### config.mk
export PLATFORM = asap7
export DESIGN_NAME = m68k_bus_responder
export DESIGN_NICKNAME = d
export VERILOG_FILES = /design/src/rtl/m68k_bus_responder.sv
export SDC_FILE = /design/constraint.sdc
export NUM_CORES = 1
export LEC_CHECK = 0
export ABC_AREA = 1
export BUFFER_PORTS_ARGS = -buffer_cell BUFx4_ASAP7_75t_R
export CAP_MARGIN = 0
export CORE_ASPECT_RATIO = 0.5
export CORE_MARGIN = 1.2
export CORE_UTILIZATION = 40
export CORNER = BC
export CTS_CLUSTER_SIZE = 12
export DETAILED_ROUTE_END_ITERATION = 10
export PLACE_DENSITY_LB_ADDON = 0.3
export SLEW_MARGIN = 20
export SYNTH_ARGS = -nofsm -noshare
export SYNTH_HDL_FRONTEND = slang
export SYNTH_SLANG_ARGS = --single-unit
export TNS_END_PERCENT = 100
### constraint.sdc
# times in ps, capacitances in fF
create_clock -name SYSCLK -period 740 [get_ports SYSCLK]
set_input_delay 111 -clock SYSCLK [delete_from_list [all_inputs] [get_ports SYSCLK]]
set_output_delay 111 -clock SYSCLK [all_outputs]
set_load 5 [all_outputs]
### src/rtl/m68k_bus_responder.sv
// m68k_bus_responder: 68000 bus slave that decodes an address window, forwards
// each access to an internal request/acknowledge port, inserts MCCLK wait states
// and returns DTACK_n. Optional macro BERR_TIMEOUT_EN adds an ACK timeout that
// answers with BERR_n instead of DTACK_n.
module m68k_bus_responder #(
  parameter logic [22:0] BASE_ADDR   = 23'h7F0000,
  parameter logic [22:0] ADDR_MASK   = 23'h7F0000,
  parameter int unsigned WAIT_STATES = 2,
  parameter logic [7:0]  TIMEOUT     = 8'd255
) (
  input  logic        SYSCLK,
  input  logic        RESET,
  input  logic        MCCLK_RISING,
  input  logic        MCCLK_FALLING,
  input  logic        AS_n,
  input  logic        UDS_n,
  input  logic        LDS_n,
  input  logic        RW,
  input  logic [22:0] A,
  input  logic [15:0] D_IN,
  output logic        DTACK_n,
  output logic [15:0] D_OUT,
  output logic        D_OE,
  output logic        BERR_n,
  output logic        REQ,
  output logic        REQ_WE,
  output logic [22:0] REQ_ADDR,
  output logic [1:0]  REQ_BE,
  output logic [15:0] REQ_WDATA,
  input  logic        ACK,
  input  logic [15:0] RDATA
);

  localparam int unsigned WAIT_W = (WAIT_STATES < 2) ? 1 : $clog2(WAIT_STATES + 1);
  localparam logic [WAIT_W-1:0] WAIT_LAST = WAIT_W'(WAIT_STATES);

  // S_BERR is only reachable when the ACK timeout is built in
  typedef enum logic [2:0] {
    S_IDLE, S_REQ, S_WAIT, S_ACKED, S_RELEASE, S_BERR
  } state_t;

  state_t              state_q, state_d;
  logic [3:0]          strb_meta_q, strb_meta_d;
  logic [3:0]          strb_sync_q, strb_sync_d;
  logic                armed_q, armed_d;
  logic                req_q, req_d;
  logic                we_q, we_d;
  logic [22:0]         addr_q, addr_d;
  logic [1:0]          be_q, be_d;
  logic [15:0]         wdata_q, wdata_d;
  logic [15:0]         d_out_q, d_out_d;
  logic                d_oe_q, d_oe_d;
  logic                dtack_n_q, dtack_n_d;
  logic [WAIT_W-1:0]   wait_cnt_q, wait_cnt_d;
`ifdef BERR_TIMEOUT_EN
  logic                berr_n_q, berr_n_d;
  logic [7:0]          tmo_cnt_q, tmo_cnt_d;
`endif

  logic as_s, uds_s, lds_s, rw_s;
  logic sel_c, ds_any_c, wait_done_c;
  logic unused_c;

  assign as_s  = strb_sync_q[3];
  assign uds_s = strb_sync_q[2];
  assign lds_s = strb_sync_q[1];
  assign rw_s  = strb_sync_q[0];

  assign sel_c       = (A & ADDR_MASK) == (BASE_ADDR & ADDR_MASK);
  assign ds_any_c    = ~uds_s | ~lds_s;
  assign wait_done_c = (wait_cnt_q == WAIT_LAST) ||
                       (MCCLK_FALLING && ((wait_cnt_q + WAIT_W'(1)) == WAIT_LAST));

  // Two-flop synchronizer for the asynchronous bus strobes and direction
  always_comb begin
    strb_meta_d = {AS_n, UDS_n, LDS_n, RW};
    strb_sync_d = strb_meta_q;
  end

  // Bus handshake next-state and registered output logic
  always_comb begin
    state_d    = state_q;
    armed_d    = armed_q | as_s;
    req_d      = req_q;
    we_d       = we_q;
    addr_d     = addr_q;
    be_d       = be_q;
    wdata_d    = wdata_q;
    d_out_d    = d_out_q;
    d_oe_d     = d_oe_q;
    dtack_n_d  = dtack_n_q;
    wait_cnt_d = wait_cnt_q;
`ifdef BERR_TIMEOUT_EN
    berr_n_d   = berr_n_q;
    tmo_cnt_d  = tmo_cnt_q;
`endif
    case (state_q)
      S_IDLE: begin
        // armed_q blocks a still-low AS from re-triggering the previous cycle
        if (armed_q && !as_s && ds_any_c && sel_c) begin
          addr_d     = A;
          we_d       = ~rw_s;
          be_d       = {~uds_s, ~lds_s};
          wdata_d    = D_IN;
          req_d      = 1'b1;
          armed_d    = 1'b0;
          wait_cnt_d = '0;
`ifdef BERR_TIMEOUT_EN
          tmo_cnt_d  = '0;
`endif
          state_d    = S_REQ;
        end
      end
      S_REQ: begin
        if (ACK) begin
          d_out_d    = RDATA;
          req_d      = 1'b0;
          wait_cnt_d = '0;
          state_d    = S_WAIT;
        end
`ifdef BERR_TIMEOUT_EN
        else if (tmo_cnt_q == (TIMEOUT - 8'd1)) begin
          req_d    = 1'b0;
          berr_n_d = 1'b0;
          state_d  = S_BERR;
        end else begin
          tmo_cnt_d = tmo_cnt_q + 8'd1;
        end
`endif
      end
      S_WAIT: begin
        // AS seen high since the cycle started means the master gave up
        if (as_s || armed_q) begin
          state_d = S_IDLE;
        end else if (wait_done_c) begin
          dtack_n_d = 1'b0;
          d_oe_d    = ~we_q;
          state_d   = S_ACKED;
        end else if (MCCLK_FALLING) begin
          wait_cnt_d = wait_cnt_q + WAIT_W'(1);
        end
      end
      S_ACKED: begin
        if (as_s) begin
          dtack_n_d = 1'b1;
          d_oe_d    = 1'b0;
          state_d   = S_RELEASE;
        end
      end
      S_RELEASE: begin
        state_d = S_IDLE;
      end
      S_BERR: begin
`ifdef BERR_TIMEOUT_EN
        if (as_s) begin
          berr_n_d = 1'b1;
          state_d  = S_RELEASE;
        end
`else
        state_d = S_IDLE;
`endif
      end
      default: state_d = S_IDLE;
    endcase
  end

  // State and output registers, asynchronously cleared by RESET
  always_ff @(posedge SYSCLK or posedge RESET) begin
    if (RESET) begin
      state_q     <= S_IDLE;
      strb_meta_q <= 4'b1111;
      strb_sync_q <= 4'b1111;
      armed_q     <= 1'b1;
      req_q       <= 1'b0;
      we_q        <= 1'b0;
      addr_q      <= '0;
      be_q        <= '0;
      wdata_q     <= '0;
      d_out_q     <= '0;
      d_oe_q      <= 1'b0;
      dtack_n_q   <= 1'b1;
      wait_cnt_q  <= '0;
`ifdef BERR_TIMEOUT_EN
      berr_n_q    <= 1'b1;
      tmo_cnt_q   <= '0;
`endif
    end else begin
      state_q     <= state_d;
      strb_meta_q <= strb_meta_d;
      strb_sync_q <= strb_sync_d;
      armed_q     <= armed_d;
      req_q       <= req_d;
      we_q        <= we_d;
      addr_q      <= addr_d;
      be_q        <= be_d;
      wdata_q     <= wdata_d;
      d_out_q     <= d_out_d;
      d_oe_q      <= d_oe_d;
      dtack_n_q   <= dtack_n_d;
      wait_cnt_q  <= wait_cnt_d;
`ifdef BERR_TIMEOUT_EN
      berr_n_q    <= berr_n_d;
      tmo_cnt_q   <= tmo_cnt_d;
`endif
    end
  end

  assign DTACK_n   = dtack_n_q;
  assign D_OUT     = d_out_q;
  assign D_OE      = d_oe_q;
  assign REQ       = req_q;
  assign REQ_WE    = we_q;
  assign REQ_ADDR  = addr_q;
  assign REQ_BE    = be_q;
  assign REQ_WDATA = wdata_q;

`ifdef BERR_TIMEOUT_EN
  assign BERR_n   = berr_n_q;
  assign unused_c = MCCLK_RISING;
`else
  assign BERR_n   = 1'b1;
  assign unused_c = ^{MCCLK_RISING, TIMEOUT};
`endif

endmodule

Word level (Yosys, flattened, before mapping):

Index checks and enable logic that the tools add are counted.

* register bits: 75
* bits of input ports: 64
* output and inout bits: 62
* logic and storage cells: 76

* add/subtract/negate cells: 1
* equal/unequal tests: 14
* multiplexer cells: 25
* bitwise gates (word level): 6
* reduce and logical (&&, ||, !) cells: 17

Operator list (number)
* 2-to-1 mux 3 bit: 5
* != test 2 bit (second input constant): 7
* case mux 3 bit (4 select lines): 1
* 2-to-1 mux 1 bit: 10
* 2-to-1 mux 2 bit: 5
* AND reduction 4 bit: 2
* equality test 7 bit (second input constant): 1
* equality test 3 x 2 -> 1 bit (second input constant): 2
* case mux 1 bit (2 select lines): 3
* case mux 2 bit (3 select lines): 1
* AND reduction 6 bit: 1
* equality test 2 bit (second input constant): 2
* logical AND 1 bit: 4
* NOT 1 bit: 4
* AND reduction 2 bit: 2
* nonzero test 2 bit: 2
* equality test 3 x 1 -> 1 bit (second input constant): 1
* logical NOT 3 bit: 1
* != test 3 bit (second input constant): 1
* AND reduction 3 bit: 1
* nonzero test 3 bit: 1
* adder 2 x 1 -> 2 bit (second input constant): 1
* logical OR 1 bit: 2
* OR 1 bit: 2
* logical NOT 1 bit: 1

Longest topological paths before layout:

Gate-level depths: netlist of the first run.

* depth in word-level cells: 7
* gate-level depth with buffers: 8
* depth with buffers taken out: 8

Least setup slack after synthesis of the first run:

OpenSTA, ideal clock, no wires.

* path kind: input -> register
* start: in A[20]
* end: reg wdata_q[0] (netlist: REQ_WDATA[0])
* library setup time: 14.6 ps
* arrival time: 224.4 ps
* required time: 725.4 ps
* setup slack: 501.0 ps
* cell stages on the path: 7
* buffers on the path: 1
* cells stage by stage: NAND2x1 -> NOR2x1 -> NAND3x2 -> NOR2x2 -> BUFx6f -> NOR2x1 -> AO21x2

* word-level cells in the longest chain between the ends: 3

Ends and longest elaborated chain
* start: declaration: RTL line 19 `input logic [22:0] A,`
* equality test 7 bit: RTL line 69 `assign sel_c = (A & ADDR_MASK) == (BASE_ADDR & ADDR_MASK);`
* logical AND 1 bit: RTL line 100 `if (armed_q && !as_s && ds_any_c && sel_c) begin`
* AND reduction 2 bit (no source line)
* end signal: assignment: RTL line 196 `wdata_q <= wdata_d;`
* end: declaration: RTL line 50 `logic [15:0] wdata_q, wdata_d;`

No other way between the ends.
A chain may end at the register's enable or synchronous reset.

Worst setup path after layout of the first run:

* start: reg we_q (netlist: REQ_WE)
* end: out REQ_WE

RTL lines
* start: declaration: RTL line 47 `logic we_q, we_d;`
* start signal: assignment: RTL line 193 `we_q <= we_d;`
* end: declaration: RTL line 26 `output logic REQ_WE,`

No word-level cell between the ends.

==> results of run 1 <==
## worst max-delay path: stages (launching register included)
cell and delay (ps):
DFFASRHQNx1 47, INVx1 15, BUFx4 24
## logic make-up (layout without fill, tap and decap cells)
kind of cell | count (synthesis) | count (layout) | synth area share
flip-flops | 75 | 75 | 0.573
other | 1 | 76 | 0.000882
buffers and inverters | 94 | 223 | 0.108
AND/OR/NAND/NOR | 98 | 98 | 0.188
AO/OA/AOI/OAI | 65 | 65 | 0.130
## sequential cells by signal (all words and copies together) (netlist names), 2 cells and up
| name | count |
|---|---|
| REQ_WDATA | 16 |
| REQ_ADDR | 23 |
| REQ_BE | 2 |
| D_OUT | 16 |
| state_q | 3 |
| wait_cnt_q | 2 |
| strb_sync_q | 4 |
| strb_meta_q | 4 |
## Yosys cell counts
cell and instances:
AND2x2 2, AND3x1 20, AND3x4 1, AND4x1 1
AO21x1 21, AO21x2 34, AOI21x1 4, BUFx12f 3
BUFx2 4, BUFx3 2, BUFx4f 2, BUFx6f 2
DFFASRHQNx1 75, INVx1 78, INVx2 3, NAND2x1 18
NAND2x2 1, NAND3x1 3, NAND3x2 1, NOR2x1 49
NOR2x2 2, OA21x2 1, OAI21x1 5, TIEHIx1 1
## layer usage
layer / routed length [um] / global-route usage / part of all wire
M7: 0 / 0 / 0
M5: 76 / 0.0320 / 0.079
M3: 453 / 0.126 / 0.47
M4: 96 / 0.0316 / 0.10
M6: 0 / 0 / 0
M2: 337 / 0.133 / 0.35
## worst max-delay path by stage
stage                   end  slack (ps)  depth (start not counted)
4_1_cts        REQ_ADDR[20]         448                          7
2_1_floorplan       DTACK_n         421                          1
6_report             REQ_WE         495                          2
5_1_grt              REQ_WE         488                          2
3_5_place_dp   REQ_ADDR[16]         399                          7
3_3_place_gp   REQ_ADDR[16]         401                          7
## power by group through the flow
stage	Combinational [mW]	Sequential, mW	Clock (mW)
6_report	0.223	0.198	0.110
5_1_grt	0.233	0.200	0.117
4_1_cts	0.224	0.198	0.112
3_5_place_dp	0.224	0.202	0
3_3_place_gp	0.222	0.201	0
2_1_floorplan	0.155	0.201	0
## metrics by stage
step	hold slack, ps	instances	area [um2]	util
3_5_place_dp	31.2	575	65.4	0.552
2_1_floorplan	30.8	408	52.9	-
3_3_place_gp	31.2	575	65.4	0.552
4_1_cts	29.4	591	67.2	0.568
5_1_grt	29.9	593	67.9	0.573
6_report	29.3	593	67.9	0.573
## layout make-up
| type | instances | area [um2] | area share |
|---|---|---|---|
| Timing Repair Buffer | 126 | 13.3 | 0.196 |
| Sequential cell | 75 | 28.4 | 0.419 |
| Clock inverter | 3 | 0.219 | 0.00322 |
| Tap cell | 56 | 1.63 | 0.0241 |
| Multi-Input combinational cell | 163 | 15.8 | 0.232 |
| Inverter | 81 | 3.60 | 0.0530 |
| Tie cell | 76 | 3.32 | 0.0490 |
| Clock buffer | 13 | 1.63 | 0.0241 |
==> results.toml, run 1 <==
[run_status]
status = "finished clean"

[clocking]
cts_sinks = 75
cts_tree = "built"
hold_buffers = 0
ctsHtreeMaxLevel = 3
clk_latency_ps = 46
cts_setup_buffers = 0
ctsLongestPathBuffers = 2
clkTransAtPathRegs_ps = 17
cts_inserted_buffers = 9
cts.root.buffer_cell = "BUFx4"
ctsResizeCount = 0

[cells_and_area]
antennaDiodeCount = 0
final_common_cell = "BUFx4"
drive_gt1_frac = 0.350
final_nets = 596
layout_common_cells = "132 x BUFx4, 77 x INVx1, 76 x TIEHIx1"
synthToLayoutAreaGrowth_pct = 36.9
fillCellCount = 647

[worst_hold_path]
hold_path_class = "reg2reg"
whs_endpoint = "strb_sync_q[1]"
min_from = "strb_meta_q[1]"
holdPathStages = 1

[synthesis]
ys_warn_count = 1
syn_area_per_cell_um2 = 0.149
netlist_top_cells_area = "DFFASRHQNx1 57%, NOR2x1 8.6%, AO21x2 7.0%, INVx1 6.9%, AO21x1 3.7%"
yosysTopAreaCellShare = 0.573
yosys.cell_types.count = 24
syn_area_um2 = 49.6
synth_area_leader_cell = "DFFASRHQNx1"
syn_inst = 333
seq_area_frac_synth = 0.573
ys_seq_elements = 75

[grt]
grt_max_degree = 74
grt_use_total = 0.0654
grt-ovfl-total = 0
grt_pass1_vias = 3283
grt_pass1_wl_mm = 1.59

[worst_setup_path]
critPathLaunchType = "flop"
critPathRequiredTime_ps = 629
ff2ff_path_depth = 4
crit_path_max_fanout = 2
r2r_slack_ps = 514
crit_type = "reg2out"
cp_data_arrival_time_ps = 134
endpoint_kind = "primary output"
worstReg2RegEnd = "REQ"
crit_start = "REQ_WE"
rr_startpoint = "state_q[0]"

[detailed_routing]
wl_um = 963
drc_errors = 0
vias_per_cell = 5.75
routedWlPerCell_um = 1.62
antenna_left = 0
drt-initial-drc-count = 73
num_vias = 3409
dr.pass1.iters = 3

[sta]
rsz0062_at_grt = "false"
fin_setup_tns_ps = 0
setup_viol = 0
hold_viol_final = 0
tightest_slew_ps = 132
period_minus_slack_ps = 245
clock_skew_ps = 2.42
slew-limit-headroom = 0.588
drv_slew = 0
fmax_ghz = 4.09
setup_ws_ps = 495
fin_crit_sh = 0.330

[floorplan]
core.rowCount = 28
start_util = 0.419
die-width_um = 18.1
dieArea_um2 = 186
pin_count = 126
fp.dieH_um = 10.3
coreArea_um2 = 118

[placement]
port_buffers = 123
place_ws_ps = 399
dp_hpwl_um = 713
gp_congestion = 0.512

[power]
p_sw_frac = 0.361
sequentialPowerShare = 0.373
intPower_mw = 0.339
total_power_mw = 0.531
p_comb_frac = 0.419
p_leak_nw = 40.5
p_per_area_nw_per_um2 = 7820
ir_drop_uv = 1750
clkPwrFrac = 0.207
netSwitchingPower_mw = 0.191

[job]
cap_violations = 0
(Power assumes the default switching activity.)
==> inputs of run 2 (changes only) <==
==> constraint.sdc (replaced) <==
# times in ps, capacitances in fF
create_clock -name SYSCLK -period 210 [get_ports SYSCLK]
set_input_delay 31.5 -clock SYSCLK [delete_from_list [all_inputs] [get_ports SYSCLK]]
set_output_delay 31.5 -clock SYSCLK [all_outputs]
set_load 5 [all_outputs]
==> run 2 against run 1 <==
Die area is the same; clock power grew to 2.9 times the previous value; routed wire length grew 0.93%; power grew to 3.4 times the previous value; largest power group unchanged; worst hold slack lost 27 ps; critical endpoint is now REQ_WDATA[12]; register-to-register slack lost 490 ps; sequential power grew to 3.5 times the previous value; worst setup slack lost 480 ps; non-clock buffer count grew 25; sequential share of layout area shrank 0.87 points.
==> results.toml, run 2 (synthesis gave the netlist of run 1 again) <==
[run_status]
status = "finished clean"

[worst_hold_path]
hold_path_class = "in2reg"
holdPathStages = 2
whs_endpoint = "REQ_ADDR[14]"
min_from = "A[14]"

[cells_and_area]
fillCellCount = 661
layout_common_cells = "132 x BUFx4, 77 x INVx1, 76 x TIEHIx1"
final_common_cell = "BUFx4"
final_nets = 621
antennaDiodeCount = 0
synthToLayoutAreaGrowth_pct = 39.8
drive_gt1_frac = 0.378
finalNonFillerCells = 617
largest_register_ffs = 23

[detailed_routing]
drc_errors = 0
wl_m4_um = 97
drt-m2-wl_um = 342
antenna_left = 0
vias_per_cell = 5.62
routedWlPerCell_um = 1.58
wl_um = 972
drt-initial-drc-count = 81
num_vias = 3465
dr_wl_m3_um = 445
dr.pass1.iters = 4

[worst_setup_path]
endpoint_kind = "flop"
crit_path_max_fanout = 11
r2r_slack_ps = 20
ff2ff_path_depth = 7
cp_data_arrival_time_ps = 223
critPathSlowestCell = "DFFASRHQNx1"
critPathMostFrequentCell = "NOR2x2"
cp.buffers_inverters = 1
worstReg2RegEnd = "REQ_WDATA[12]"
max_stage_delay_ps = 51
critPathRequiredTime_ps = 243
crit_type = "reg2reg"
crit_family = "simple AND/OR/NAND/NOR gates"
cp_cell_sequence = "NAND2x2, NOR2x2, NAND3x2, NOR2x2, BUFx3, NOR2x1, AO21x2"
critPathLaunchType = "flop"
rr_startpoint = "strb_sync_q[3]"

[power]
p_sw_frac = 0.366
p_per_area_nw_per_um2 = 26300
p_leak_nw = 41.4
sequentialPowerShare = 0.382
p_comb_frac = 0.440
total_power_mw = 1.82
clkPwrFrac = 0.178
netSwitchingPower_mw = 0.668
intPower_mw = 1.16
ir_drop_uv = 6300

[sta]
period_minus_slack_ps = 190
tightest_slew_ps = 71.8
hold_viol_final = 0
setup_viol = 0
slew-limit-headroom = 0.776
drv_slew = 0
fmax_ghz = 5.26
clock_skew_ps = 2.61
rsz0062_at_grt = "false"
fin_crit_sh = 0.906
fin_setup_tns_ps = 0

[grt]
grt_pass1_vias = 3293
grt_pass1_wl_mm = 1.57
grt_max_degree = 26
grt_use_total = 0.0651
grt-ovfl-total = 0

[clocking]
clkTransAtPathRegs_ps = 16
cts_tree = "built"
ctsHtreeMaxLevel = 3
clk_latency_ps = 46
cts_sinks = 75
cts_inserted_buffers = 9
cts.root.buffer_cell = "BUFx4"
ctsLongestPathBuffers = 2

[placement]
gp_congestion = 0.537
placed_cells = 586
port_buffers = 123
dp_hpwl_um = 757

[floorplan]
fp.dieH_um = 10.3
core.rowCount = 28
die-width_um = 18.1
pin_count = 126
start_util = 0.419
coreArea_um2 = 118
dieArea_um2 = 186

[job]
cap_violations = 0
run 2: cell count changes in the layout (fill, tap and decap cells not counted), sizes merged:
| cell | change |
|---|---|
| BUF | +25 |
| INV | -1 |
run 2: area by class of cell:
class,instances,area [um2],area share
flip-flops and latches,75,28.4,0.410
repair buffers,151,15.1,0.218
clock buffers,13,1.31,0.0189
inverters,81,3.60,0.0519
multi-input cells,163,15.8,0.227
clock inverters,2,0.146,0.00210
well taps,56,1.63,0.0236
tie cells,76,3.32,0.0479
run 2: routing by layer:
layer | part of all wire | track usage | vias up
M7 | 0 | 0 | -
M6 | 0 | 0 | 0
M5 | 0.088 | 0.0350 | 0
M4 | 0.10 | 0.0330 | 91
M3 | 0.46 | 0.123 | 198
M2 | 0.35 | 0.131 | 1807
M1 | - | - | 1369
run 2: worst max-delay path by stage:
stage / startpoint / end / slack [ps] / depth (start not counted)
finish: strb_sync_q[3] / REQ_WDATA[12] / 20 / 7
global route: strb_sync_q[3] / REQ_WDATA[12] / 13 / 7
CTS: strb_sync_q[3] / REQ_WDATA[2] / 21 / 7
detailed placement: A[20] / REQ_ADDR[15] / 21 / 8
global placement: A[20] / REQ_WDATA[4] / 22 / 8
floorplan: strb_sync_q[3] / REQ_WDATA[0] / 26 / 7
run 2: through the flow:
step / hold slack (ps) / instance area [um2] / setup slack (ps) / util
detailed placement: 31.2 / 66.7 / 21.4 / 0.563
floorplan: 21.5 / 52.9 / 26.0 / -
global route: 0.189 / 69.3 / 13.4 / 0.586
global placement: 31.1 / 66.7 / 22.4 / 0.563
finish: 2.74 / 69.3 / 19.8 / 0.586
CTS: 0.509 / 68.7 / 21.1 / 0.581
run 2: worst register-to-register path, stage by stage (launching register included):
cell	delay, ps
DFFASRHQNx1	51
NAND2x2	16
NOR2x2	12
NAND3x2	18
NOR2x2	25
BUFx3	31
NOR2x1	11
AO21x2	13
run 2: what timing repair did:
item / in CTS / in global routing
hold buffers: 8 / 8
setup buffers: 0 / 0
gates resized for setup: 0 / 0
endpoints found under the hold margin: 4 / 9
endpoints found under the setup margin: 0 / 0
run 2: power groups by stage:
| stage | Sequential (mW) | Combinational (mW) | Clock, mW |
|---|---|---|---|
| 5_1_grt | 0.702 | 0.838 | 0.345 |
| 3_3_place_gp | 0.708 | 0.797 | 0 |
| 2_1_floorplan | 0.706 | 0.547 | 0 |
| 3_5_place_dp | 0.711 | 0.800 | 0 |
| 4_1_cts | 0.698 | 0.805 | 0.330 |
| 6_report | 0.697 | 0.802 | 0.324 |
==> inputs of run 3 (changes only) <==
--- a/config.mk
+++ b/config.mk
@@ -10,7 +10,7 @@
 export CAP_MARGIN = 0
 export CORE_ASPECT_RATIO = 0.5
 export CORE_MARGIN = 1.2
-export CORE_UTILIZATION = 40
+export CORE_UTILIZATION = 52
 export CORNER = BC
 export CTS_CLUSTER_SIZE = 12
 export DETAILED_ROUTE_END_ITERATION = 10
==> constraint.sdc (replaced) <==
# times in ps, capacitances in fF
create_clock -name SYSCLK -period 177 [get_ports SYSCLK]
set_input_delay 26.55 -clock SYSCLK [delete_from_list [all_inputs] [get_ports SYSCLK]]
set_output_delay 26.55 -clock SYSCLK [all_outputs]
set_load 5 [all_outputs]
==> run 3 against run 2 <==
The flow now finishes with violations (negative setup slack); utilization grew 22 points; worst hold slack better by 2.4 ps; critical path depth up 1; via count is 9.1% higher; die area down 19%; clock skew up 0.41 ps; first-iteration DRC count fell by 1.2%; power increased by 23%; non-clock buffer count is 51 higher; sequential power increased by 19%; largest power group unchanged; highest routed layer unchanged; flip-flop and latch count unchanged.
==> results.toml, run 3 (synthesis gave the netlist of run 1 again) <==
[floorplan]
pin_count = 126
coreArea_um2 = 92.9
fp.dieH_um = 9.31
start_util = 0.534
dieArea_um2 = 151
core.rowCount = 25
die-width_um = 16.2

[grt]
grt_use_total = 0.0903
grt-ovfl-total = 0
grt_max_degree = 26
grt_pass1_wl_mm = 1.75
grt_pass1_vias = 3740

[worst_setup_path]
cp_data_arrival_time_ps = 217
crit_path_max_fanout = 6
crit_type = "reg2reg"
endpoint_kind = "flop"
critPathLaunchType = "flop"
critPathRequiredTime_ps = 210

[cells_and_area]
multi_input_area_um2 = 16.7
layout_common_cells = "134 x BUFx4, 76 x TIEHIx1, 75 x DFFASRHQNx1, 75 x INVx1, 44 x BUFx2"
drive_gt1_frac = 0.458
final_nets = 673
final_common_cell = "BUFx4"
antennaDiodeCount = 0
fin_area_um2 = 74.7
synthToLayoutAreaGrowth_pct = 50.6
ff_latch_area_um2 = 28.4
largest_register_ffs = 23
fillCellCount = 443

[clocking]
clkTransAtPathRegs_ps = 18
cts_sinks = 75
cts.root.buffer_cell = "BUFx4"
ctsHtreeMaxLevel = 3
cts_inserted_buffers = 9
clk_latency_ps = 47
cts_tree = "built"
ctsLongestPathBuffers = 2

[sta]
rsz0062_at_grt = "true"
hold_viol_final = 0
slew-limit-headroom = 0.715
fin_crit_sh = 1.04
fmax_ghz = 5.43
setup_ws_ps = -7.01
setup_viol = 31
hold_ws_ps = 5.16
drv_slew = 0
fin_setup_tns_ps = -140
clock_skew_ps = 3.03
tightest_slew_ps = 91.3
period_minus_slack_ps = 184

[run_status]
status = "finished with violations"
violations = "negative setup slack"

[detailed_routing]
vias_per_cell = 5.69
wl_mm = 1.08
antenna_left = 0
drt-initial-drc-count = 80
drc_errors = 0
num_vias = 3779
routedWlPerCell_um = 1.62
dr.pass1.iters = 2

[job]
cap_violations = 0

[power]
ir_drop_uv = 8610
p_per_area_nw_per_um2 = 30100
p_leak_nw = 47.2
total_power_mw = 2.25

[placement]
place_ws_ps = -1.06
gp_congestion = 0.513
dp_hpwl_um = 782
port_buffers = 123
dpl_cell_area_um2 = 67.8

[worst_hold_path]
hold_path_class = "in2reg"
==> run 3: changes by cell type in the layout (fill, tap and decap cells not counted), sizes merged <==
cell and delta:
INV +2, NOR2 +1, BUF +50
==> run 3: worst max-delay path, cell delays in order (launching register included) <==
cell	delay [ps]
DFFASRHQNx1	52
NAND2x2	16
NOR2x2	12
NAND3x2	17
NOR2x2	15
BUFx6f	18
BUFx12f	15
NOR2x1	8
AO21x2	13
==> run 3: path summary, 6_finish.rpt <==
check                      slack [ps]  cells after the start      startpoint             end
max                                -7                      8  strb_sync_q[3]    REQ_WDATA[7]
min                                 5                      3        RDATA[3]        D_OUT[3]
max reg2reg                        -7                      8  strb_sync_q[3]    REQ_WDATA[7]
min reg2reg                        30                      1  strb_meta_q[0]  strb_sync_q[0]
max in group asynchronous          98                      4           RESET    REQ_ADDR[12]
min in group asynchronous          13                      3           RESET    REQ_ADDR[16]
==> run 3: where the power goes <==
group	total (mW)	leakage [nW]	switching [mW]	internal, mW
sequential	0.829	9.18	0.0739	0.756
combinational	1.04	36.9	0.542	0.497
clock	0.380	1.04	0.224	0.156
total	2.25	47.2	0.840	1.41
==> run 3: routing by layer <==
metal | vias to the layer above | track usage | routed length, um
M1 | 1475 | - | -
M3 | 270 | 0.180 | 523
M6 | 0 | 0 | 0
M7 | - | 0 | 0
M2 | 1953 | 0.186 | 364
M4 | 81 | 0.0401 | 123
M5 | 0 | 0.0375 | 64
==> run 3: repair_timing <==
action                                  4_1_cts  5_1_grt
gates cloned                                  5        1
setup buffers                                 6        3
endpoints found under the setup margin       35       35
endpoints found under the hold margin        36        2
hold buffers                                 40        1
gates resized for setup                       7       12
pin swaps                                     1        5
==> run 3: stage by stage <==
stage / util / cells
global placement: 0.730 / 592
floorplan: - / 408
finish: 0.804 / 664
detailed placement: 0.730 / 592
CTS: 0.793 / 659
global route: 0.804 / 664
==> run 3: final cells by class <==
class                   instances  area share
flip-flops and latches         75       0.381
repair buffers                202       0.263
multi-input cells             164       0.224
inverters                      81      0.0488
tie cells                      76      0.0445
well taps                      50      0.0195
clock buffers                  12      0.0152
clock inverters                 4     0.00429
